[src/rtl/matmul_sequencer.sv]
// 2x2 matrix multiply sequencer: captures two 2x2 matrices of 2-bit
// unsigned operands from switches, then streams the eight product beats
// to an external multiply-accumulate unit and writes back the four sums.
module matmul_sequencer (
  input  logic        clk,
  input  logic        rst_n,
  input  logic [15:0] switches,
  input  logic        load,
  input  logic        start,
  output logic        load_done,
  output logic        mac_valid,
  input  logic        mac_ready,
  output logic [1:0]  mac_a,
  output logic [1:0]  mac_b,
  output logic        mac_clr,
  input  logic [4:0]  mac_acc,
  output logic        res_we,
  output logic [1:0]  res_addr,
  output logic [4:0]  res_data,
  output logic        busy,
  output logic        done
);

  typedef enum logic [2:0] {
    IDLE   = 3'd0,
    LOADED = 3'd1,
    ISSUE  = 3'd2,
    WB     = 3'd3,
    DONE   = 3'd4
  } state_t;

  state_t      state_reg, state_next;
  logic [7:0]  a_reg, a_next;
  logic [7:0]  b_reg, b_next;
  logic [1:0]  e_reg, e_next;   // result element index (row-major)
  logic        k_reg, k_next;   // inner-product term index

  // Unpack the MSB-first operand registers into row-major element views.
  logic [1:0] a_elem [4];
  logic [1:0] b_elem [4];

  generate
    for (genvar gi = 0; gi < 4; gi++) begin : g_unpack
      assign a_elem[gi] = a_reg[7-2*gi -: 2];
      assign b_elem[gi] = b_reg[7-2*gi -: 2];
    end
  endgenerate

  // State and operand registers; reset forces IDLE without a clock edge.
  always_ff @(posedge clk or negedge rst_n) begin
    if (!rst_n) begin
      state_reg <= IDLE;
      a_reg     <= 8'd0;
      b_reg     <= 8'd0;
      e_reg     <= 2'd0;
      k_reg     <= 1'b0;
    end else begin
      state_reg <= state_next;
      a_reg     <= a_next;
      b_reg     <= b_next;
      e_reg     <= e_next;
      k_reg     <= k_next;
    end
  end

  // Next-state logic and state-decoded outputs; load beats start wherever both are honoured.
  always_comb begin
    state_next = state_reg;
    a_next     = a_reg;
    b_next     = b_reg;
    e_next     = e_reg;
    k_next     = k_reg;
    load_done  = 1'b0;
    mac_valid  = 1'b0;
    mac_a      = 2'd0;
    mac_b      = 2'd0;
    mac_clr    = 1'b0;
    res_we     = 1'b0;
    res_addr   = 2'd0;
    res_data   = 5'd0;
    busy       = 1'b0;
    done       = 1'b0;

    case (state_reg)
      IDLE: begin
        if (load) begin
          a_next     = switches[15:8];
          b_next     = switches[7:0];
          state_next = LOADED;
        end
      end

      LOADED: begin
        load_done = 1'b1;
        if (load) begin
          a_next = switches[15:8];
          b_next = switches[7:0];
        end else if (start) begin
          e_next     = 2'd0;
          k_next     = 1'b0;
          state_next = ISSUE;
        end
      end

      ISSUE: begin
        busy      = 1'b1;
        mac_valid = 1'b1;
        // c[i][j] term k uses a[i][k] and b[k][j], with i = e>>1, j = e&1.
        mac_a     = a_elem[{e_reg[1], k_reg}];
        mac_b     = b_elem[{k_reg, e_reg[0]}];
        mac_clr   = ~k_reg;
        if (mac_ready) begin
          if (!k_reg) begin
            k_next = 1'b1;
          end else begin
            state_next = WB;
          end
        end
      end

      WB: begin
        busy     = 1'b1;
        res_we   = 1'b1;
        res_addr = e_reg;
        res_data = mac_acc;
        if (e_reg == 2'd3) begin
          state_next = DONE;
        end else begin
          e_next     = e_reg + 2'd1;
          k_next     = 1'b0;
          state_next = ISSUE;
        end
      end

      DONE: begin
        done = 1'b1;
        if (load) begin
          a_next     = switches[15:8];
          b_next     = switches[7:0];
          state_next = LOADED;
        end else if (start) begin
          e_next     = 2'd0;
          k_next     = 1'b0;
          state_next = ISSUE;
        end
      end

      default: begin
        state_next = IDLE;
      end
    endcase
  end

endmodule

[config.mk]
export PLATFORM = ihp-sg13g2
export DESIGN_NAME = matmul_sequencer
export DESIGN_NICKNAME = d
export VERILOG_FILES = /design/src/rtl/matmul_sequencer.sv
export SDC_FILE = /design/constraint.sdc
export NUM_CORES = 1
export LEC_CHECK = 0
export BUFFER_PORTS_ARGS = -buffer_cell sg13g2_buf_4
export CAP_MARGIN = 25
export CORE_ASPECT_RATIO = 0.9
export CORE_UTILIZATION = 45
export DETAILED_ROUTE_END_ITERATION = 16
export GPL_ROUTABILITY_DRIVEN = 0
export HOLD_SLACK_MARGIN = 0.12
export PLACE_DENSITY = 0.84
export SLEW_MARGIN = 20
export SYNTH_ARGS = -nofsm -noshare
export SYNTH_HDL_FRONTEND = slang
export SYNTH_SLANG_ARGS = --single-unit
export TNS_END_PERCENT = 100
[constraint.sdc]
create_clock -name clk -period 2.7 [get_ports clk]
set_clock_uncertainty 0.2 [all_clocks]
set_input_delay 0.135 -clock clk [delete_from_list [all_inputs] [get_ports clk]]
set_output_delay 0.135 -clock clk [all_outputs]
set_load 0.02 [all_outputs]
==> results.toml, run 1 <==
[sta]
finalCriticalPeriod_ps = 1550
fin_setup_tns_ps = 0
final-max-slew-violation-count = 0
max_freq_ghz = 0.645
rsz0062_at_grt = "no"
drv_fanout = 0
slew_headroom = 0.906
period_share = 0.574
tightest_slew_ps = 237
hold_viol_final = 0
worst_slack_ps = 1150
finalSetupViolations = 0

[place]
post-dp-hpwl_mm = 3.26
port_buffers = 42
pre_cts_ws_ps = 1260

[setup_path]
crit_arrival_ps = 1210
r2r_cells = 6
end_kind = "primary output"
r2r_start = "state_reg[2]"
path_max_fanout = 8
critPathLaunchType = "register"
r2r_slack_ps = 1220
worstPathRequired_ps = 2370
crit_type = "register to primary output"
r2r-end = "state_reg[0]"

[clock_network]
path_clk_slew_ps = 40
numCtsBuffers = 5
post-cts-setup-buffers = 0
cts_buffer_depth = 2
cts-hold-fix-buffers = 21
clk_latency_ps = 190
cts_tree = "built"
clock_sinks = 22
cts_root_buffer = "buf_4"
htreeDepth = 2
cts_resized = 0

[yosys]
syn_area_um2 = 2170
synthesis.nets = 127
synth.avg_cell_area_um2 = 21.5
yosysTopAreaCell = "dfrbpq_1"
synth_cell_types = 25
yosysWarnings = 1
synth.area.top_cells = "dfrbpq_1, mux2_1, mux4_1"
ys_ff_latch = 22
netlist_instances = 101
ys_seq_area_frac = 0.497
synth_top_area_frac = 0.497
ys.flop_type = "dfrbpq_1"

[global_routing]
grt_antenna_before_repair = 0
grt-ovfl-total = 0
grt_max_degree = 9
grt_pass1_vias = 1012
grt_usage = 0.0553
grt_pass1_wl_mm = 6.66

[detailed_routing]
ant_nets = 0
totalWireLength_mm = 4.26
metal2_length_mm = 2.14
route.metal3.wl_mm = 2.00
vias_per_cell = 5.49
firstDrtPassIters = 4
wire_per_inst_um = 24.9
drt_iter0_drc = 36
drt_drc_violations_left = 0
num_vias = 939
route.metal4.wl_um = 128

[finish]
fin_nets = 197
drive_above_1_share = 0.292
syn_to_final_growth_pct = 42.8
final_common_cell = "buf_4"
antenna_cells = 0
num-fill-cells = 207
utilization = 0.665
mostFrequentLayoutCells = "buf_4, dfrbpq_1, dlygate4sd3_1"

[floorplan]
taps = 0
ios = 43
core_um2 = 4660
dieWidth_um = 108
die_h_um = 101
die-area_um2 = 10900
rows = 17
initial_core_util = 0.466

[pwr]
p_leak_uw = 0.129
total_power_uw = 1390
power_per_cell_area_nw_per_um2 = 448
ir_drop_mv = 3.72

[hold_path]
whs_path_depth = 1
min_to = "b_elem[5]"
hold_path.class = "register to register"
min_from = "b_elem[5]"

[flow_run]
drv_cap = 0

[outcome]
status = "finished, final reports clean"
routing by layer:
metal   track usage  share of wire
Metal5            0              0
Metal4            0          0.030
Metal3       0.0892           0.47
Metal2        0.138           0.50
worst max-delay path, cell delays in order (launching register included):
cell      delay (ps)
dfrbpq_1         200
buf_1            160
nor2b_1          160
nor2b_2          230
nor2b_1          160
buf_4            130
stage by stage:
step	cells	area [um2]	hold slack (ps)
6_report	171	3100	122
5_1_grt	171	3100	133
4_1_cts	171	3100	123
3_5_place_dp	143	2670	111
3_3_place_gp	143	2670	109
2_1_floorplan	101	2170	32.0
synthesized netlist by cell type (3+ instances only):
cell      number
nand2b_1       4
mux2_1        16
o21ai_1        3
nor2b_1        6
and2_1        11
mux4_1         4
inv_1          3
nand3_1        5
buf_1          3
a21o_1         5
dfrbpq_1      22
layout make-up:
type | instances | area, um2 | share of cell area
inverter | 3 | 16.3 | 0.00527
clock inverter | 2 | 10.9 | 0.00351
multi-input combinational | 68 | 911 | 0.294
clock buffer | 5 | 72.6 | 0.0234
timing repair buffer | 71 | 1010 | 0.326
sequential | 22 | 1080 | 0.348
where the power goes:
group / total (uW) / internal [uW] / switching [uW]
registers: 712 / 637 / 75.1
clock network: 141 / 70.5 / 70.9
logic: 535 / 329 / 206
total: 1390 / 1040 / 352
worst max-delay path by stage:
stage | depth (start not counted) | startpoint | end | slack (ps)
floorplan | 4 | state_reg[2] | mac_clr | 1430
global placement | 5 | state_reg[1] | b_elem[2] | 1310
detailed placement | 5 | state_reg[1] | b_elem[3] | 1260
CTS | 7 | load | b_elem[3] | 1140
global route | 5 | state_reg[2] | mac_clr | 1050
finish | 5 | state_reg[2] | mac_clr | 1150
kinds of logic (layout without fill, tap and decap cells):
| kind of cell | count (synthesis) | in the layout | share of synthesized area |
|---|---|---|---|
| multiplexers | 20 | 20 | 0.204 |
| flip-flops | 22 | 22 | 0.497 |
| AND/OR/NAND/NOR | 37 | 37 | 0.161 |
| AO/OA/AOI/OAI | 11 | 11 | 0.0552 |
| buffers and inverters | 11 | 81 | 0.0836 |
No activity file was read; power rests on OpenSTA's default activity.
==> run 2, diff against run 1 <==
- clock period: 2.7 -> 1.44 ns (I/O delays scaled with it)
==> results.toml, run 2 (synthesis results as in run 1) <==
[outcome]
status = "finished, final reports clean"

[global_routing]
grt_antenna_before_repair = 0
grt_max_degree = 9
grt_pass1_wl_mm = 7.02
grt-ovfl-total = 0
grt_pass1_vias = 1058
grt_usage = 0.0588

[finish]
final_common_cell = "buf_4"
num-fill-cells = 212
seqCellArea_um2 = 1080
syn_to_final_growth_pct = 46.1
mostFrequentLayoutCells = "buf_4, dlygate4sd3_1, dfrbpq_1"
antenna_cells = 0
drive_above_1_share = 0.330
fin_nets = 202
layout.cells.non_filler = 176
multi_input_area_um2 = 918

[clock_network]
path_clk_slew_ps = 40
clock_sinks = 22
cts_root_buffer = "buf_4"
clk_latency_ps = 190
cts_buffer_depth = 2
numCtsBuffers = 5
htreeDepth = 2
cts_tree = "built"

[setup_path]
path_max_fanout = 4
worstSetupPathDepth = 6
r2r_cells = 5
r2r-end = "state_reg[0]"
endpoint = "b_elem[6]"
end_kind = "register"
crit_chain = "dlygate4sd3_1 > buf_4 > nand2b_1 > a21o_2 > mux2_1 > dlygate4sd3_1"
critPathLaunchType = "input port"
cp_top_family = "buffers and inverters"
crit_type = "input port to register"
worstPathRequired_ps = 1310
r2r_start = "k_reg"
crit_buf_inv = 3
r2r_slack_ps = 70
crit_path_start = "load"
crit_top_cell = "dlygate4sd3_1"
crit_arrival_ps = 1310
worst_path_largest_cell_delay_ps = 380
worst_path_max_delay_cell = "dlygate4sd3_1"

[place]
pre_cts_ws_ps = 206
dp_cells = 144
post-dp-hpwl_mm = 3.48
port_buffers = 42

[floorplan]
ios = 43
die_h_um = 101
core_um2 = 4660
taps = 0
rows = 17
die-area_um2 = 10900
initial_core_util = 0.466
dieWidth_um = 108

[sta]
slew_headroom = 0.907
tightest_slew_ps = 234
worst_slack_ps = 6.81
hold_viol_final = 0
drv_fanout = 0
finalSetupViolations = 0
holdWs_ps = 118
max_freq_ghz = 0.698
final-max-slew-violation-count = 0
fin_setup_tns_ps = 0
finalCriticalPeriod_ps = 1430
period_share = 0.995

[detailed_routing]
ant_nets = 0
num_vias = 978
firstDrtPassIters = 4
wire_per_inst_um = 25.7
drt_drc_violations_left = 0
totalWireLength_mm = 4.52
vias_per_cell = 5.56
drt_iter0_drc = 85

[flow_run]
drv_cap = 0

[pwr]
ir_drop_mv = 5.14
power_per_cell_area_nw_per_um2 = 844
p_leak_uw = 0.124

[hold_path]
hold_path.class = "register to register"
whs_path_depth = 1
## run 2: metrics by stage
stage	power [uW]	cell area, um2	util
3_5_place_dp	2300	2680	0.575
2_1_floorplan	2080	2170	-
3_3_place_gp	2270	2680	0.575
5_1_grt	2810	3170	0.681
4_1_cts	2650	3140	0.674
6_report	2670	3170	0.681
## run 2: area by class of cell
class,instances,share of cell area
clock inverters,2,0.00343
flip-flops and latches,22,0.342
repair buffers,76,0.337
clock buffers,5,0.0229
inverters,3,0.00515
multi-input cells,68,0.290
## run 2: routing by layer
metal	vias to the layer above	wire length (um)	global-route usage
Metal5	-	0	0
Metal2	437	2360	0.144
Metal3	19	2030	0.0976
Metal1	522	-	-
Metal4	0	123	0
## run 2: power by group
part | switching, uW | total (uW) | internal [uW]
Sequential | 170 | 1370 | 1200
Combinational | 377 | 1040 | 661
Clock | 134 | 266 | 132
## run 2: worst reg2reg max path: cells and delay by family, from the launching register on
kind,cells,stage delay (ps)
buffers and inverters,2,500
flip-flops,1,250
AND/OR/NAND/NOR,2,190
AO/OA/AOI/OAI,1,120
## run 2: worst min-delay path by stage
stage                           end          from  slack (ps)
after detailed placement  a_elem[7]  switches[15]          70
after global routing      b_elem[7]     b_elem[7]         130
after floorplan           a_elem[0]         rst_n         -30
after global placement    b_elem[5]   switches[5]          70
final                     a_elem[7]     a_elem[7]         120
after CTS                 a_elem[7]     a_elem[7]         120
## run 2: timing repair
action / CTS / global route
setup buffers: 0 / 2
hold buffers: 23 / 0
resized for setup: 0 / 7
endpoints found under the hold margin: 36 / 0
setup endpoints to repair: 0 / 11
==> run 3, diff against run 2 <==
- CAP_MARGIN: 25 -> not set
- CORE_ASPECT_RATIO: 0.9 -> not set
- CORE_MARGIN: not set -> 30
- CORE_UTILIZATION: 45 -> 51
- PLACE_DENSITY: 0.84 -> 0.93
==> results.toml, run 3 (synthesis results as in run 1) <==
[sta]
fin_setup_tns_ps = 0
drv_fanout = 0
tightest_slew_ps = 216
finalSetupViolations = 0
max_freq_ghz = 0.736
slew_headroom = 0.914
period_share = 0.943
hold_viol_final = 0
rsz0062_at_grt = "no"
final-max-slew-violation-count = 0
finalCriticalPeriod_ps = 1360

[clock_network]
cts_root_buffer = "buf_2"
htreeDepth = 2
cts_buffer_depth = 2
clock_sinks = 22
cts_tree = "built"
clk_latency_ps = 200
path_clk_slew_ps = 70
numCtsBuffers = 5

[finish]
final_common_cell = "buf_4"
drive_above_1_share = 0.295
layout.cells.non_filler = 176
syn_to_final_growth_pct = 44.1
fin_nets = 202
antenna_cells = 0
mostFrequentLayoutCells = "buf_4, dfrbpq_1, dlygate4sd3_1"

[floorplan]
die_h_um = 125
taps = 0
core_um2 = 4160
rows = 17
die-area_um2 = 15700
initial_core_util = 0.521
ios = 43
dieWidth_um = 125

[detailed_routing]
drt_drc_violations_left = 0
firstDrtPassIters = 4
route.metal4.wl_um = 110
num_vias = 994
vias_per_cell = 5.65
ant_nets = 0
wire_per_inst_um = 29.1
drt_iter0_drc = 46
top_layer = "Metal4"
metal2_length_mm = 2.59
route.metal3.wl_mm = 2.41
totalWireLength_mm = 5.12

[pwr]
p_leak_uw = 0.100
power_switching_share = 0.269
combPwrFrac = 0.397
seq_power_share = 0.523
power_switching_uw = 696
p_clk_frac = 0.080
power_per_cell_area_nw_per_um2 = 827
ir_drop_mv = 6.49
p_int_uw = 1890

[setup_path]
crit_type = "register to primary output"
crit_buf_inv = 2
worst_path_largest_cell_delay_ps = 220
worstPathRequired_ps = 1170
critPathLaunchType = "register"
worst_path_max_delay_cell = "dfrbpq_1"
crit_arrival_ps = 1090
path_max_fanout = 5
cp_top_family = "simple AND/OR/NAND/NOR gates"
end_kind = "primary output"
crit_chain = "nor2b_1 > nor2b_2 > buf_1 > and2_1 > buf_4"

[place]
post-dp-hpwl_mm = 4.02
port_buffers = 42
dp_cells = 146

[global_routing]
grt_pass1_wl_mm = 7.73
grt-ovfl-total = 0
grt_pass1_vias = 1087
grt_max_degree = 9
grt_antenna_before_repair = 0
grt_usage = 0.0457

[outcome]
status = "finished, final reports clean"

[flow_run]
drv_cap = 0

[hold_path]
hold_path.class = "register to register"
-- run 3: changes by cell type in the layout (fill, tap and decap cells not counted), moves of 2 or more --
cell           previous run  this run
dfrbpq_1                 19        22
buf_1                     9        11
dfrbpq_2                  3         0
buf_4                    47        42
buf_2                     2         6
dlygate4sd3_1            23        21
-- run 3: power groups by stage --
stage	Sequential, uW	Clock, uW	Combinational [uW]
final	1350	207	1030
after global placement	1350	0	926
after global routing	1370	230	1090
after floorplan	1280	0	804
after CTS	1350	205	1000
after detailed placement	1360	0	964
-- run 3: area by class of cell --
type                            instances  area, um2
Timing Repair Buffer                   76       1070
Multi-Input combinational cell         68        911
Clock inverter                          2       10.9
Inverter                                3       16.3
Fill cell                             155       1040
Clock buffer                            5       45.4
Sequential cell                        22       1080
-- run 3: final timing paths --
path / from / to / slack [ps] / depth (start not counted)
max in group asynchronous: rst_n / b_elem[3] / 540 / 3
min in group asynchronous: rst_n / b_elem[7] / 240 / 2
max reg2reg: state_reg[1] / state_reg[2] / 160 / 4
min: a_elem[1] / a_elem[1] / 130 / 1
min reg2reg: a_elem[1] / a_elem[1] / 130 / 1
max: state_reg[1] / mac_b[0] / 80 / 5
-- run 3: through the flow --
step           area (um2)  worst slack, ps  utilization  hold slack [ps]  power, uW
2_1_floorplan        2170              231            -            -31.0       2080
3_3_place_gp         2700              297        0.647             66.8       2280
3_5_place_dp         2700              224        0.647             67.1       2330
4_1_cts              3100             48.9        0.743              129       2560
5_1_grt              3130             3.16        0.751              137       2700
6_report             3130             82.1        0.751              126       2590
-- run 3: metal layers --
metal / vias up / global-route usage
Metal1: 524 / -
Metal2: 454 / 0.107
Metal3: 16 / 0.0773
Metal4: 0 / 0.00206
Metal5: - / 0
-- run 3: timing repair --
item	in CTS	in global routing
setup buffers	0	2
endpoints found under the hold margin	44	0
hold buffers	21	0
endpoints found under the setup margin	0	1
resized for setup	0	0
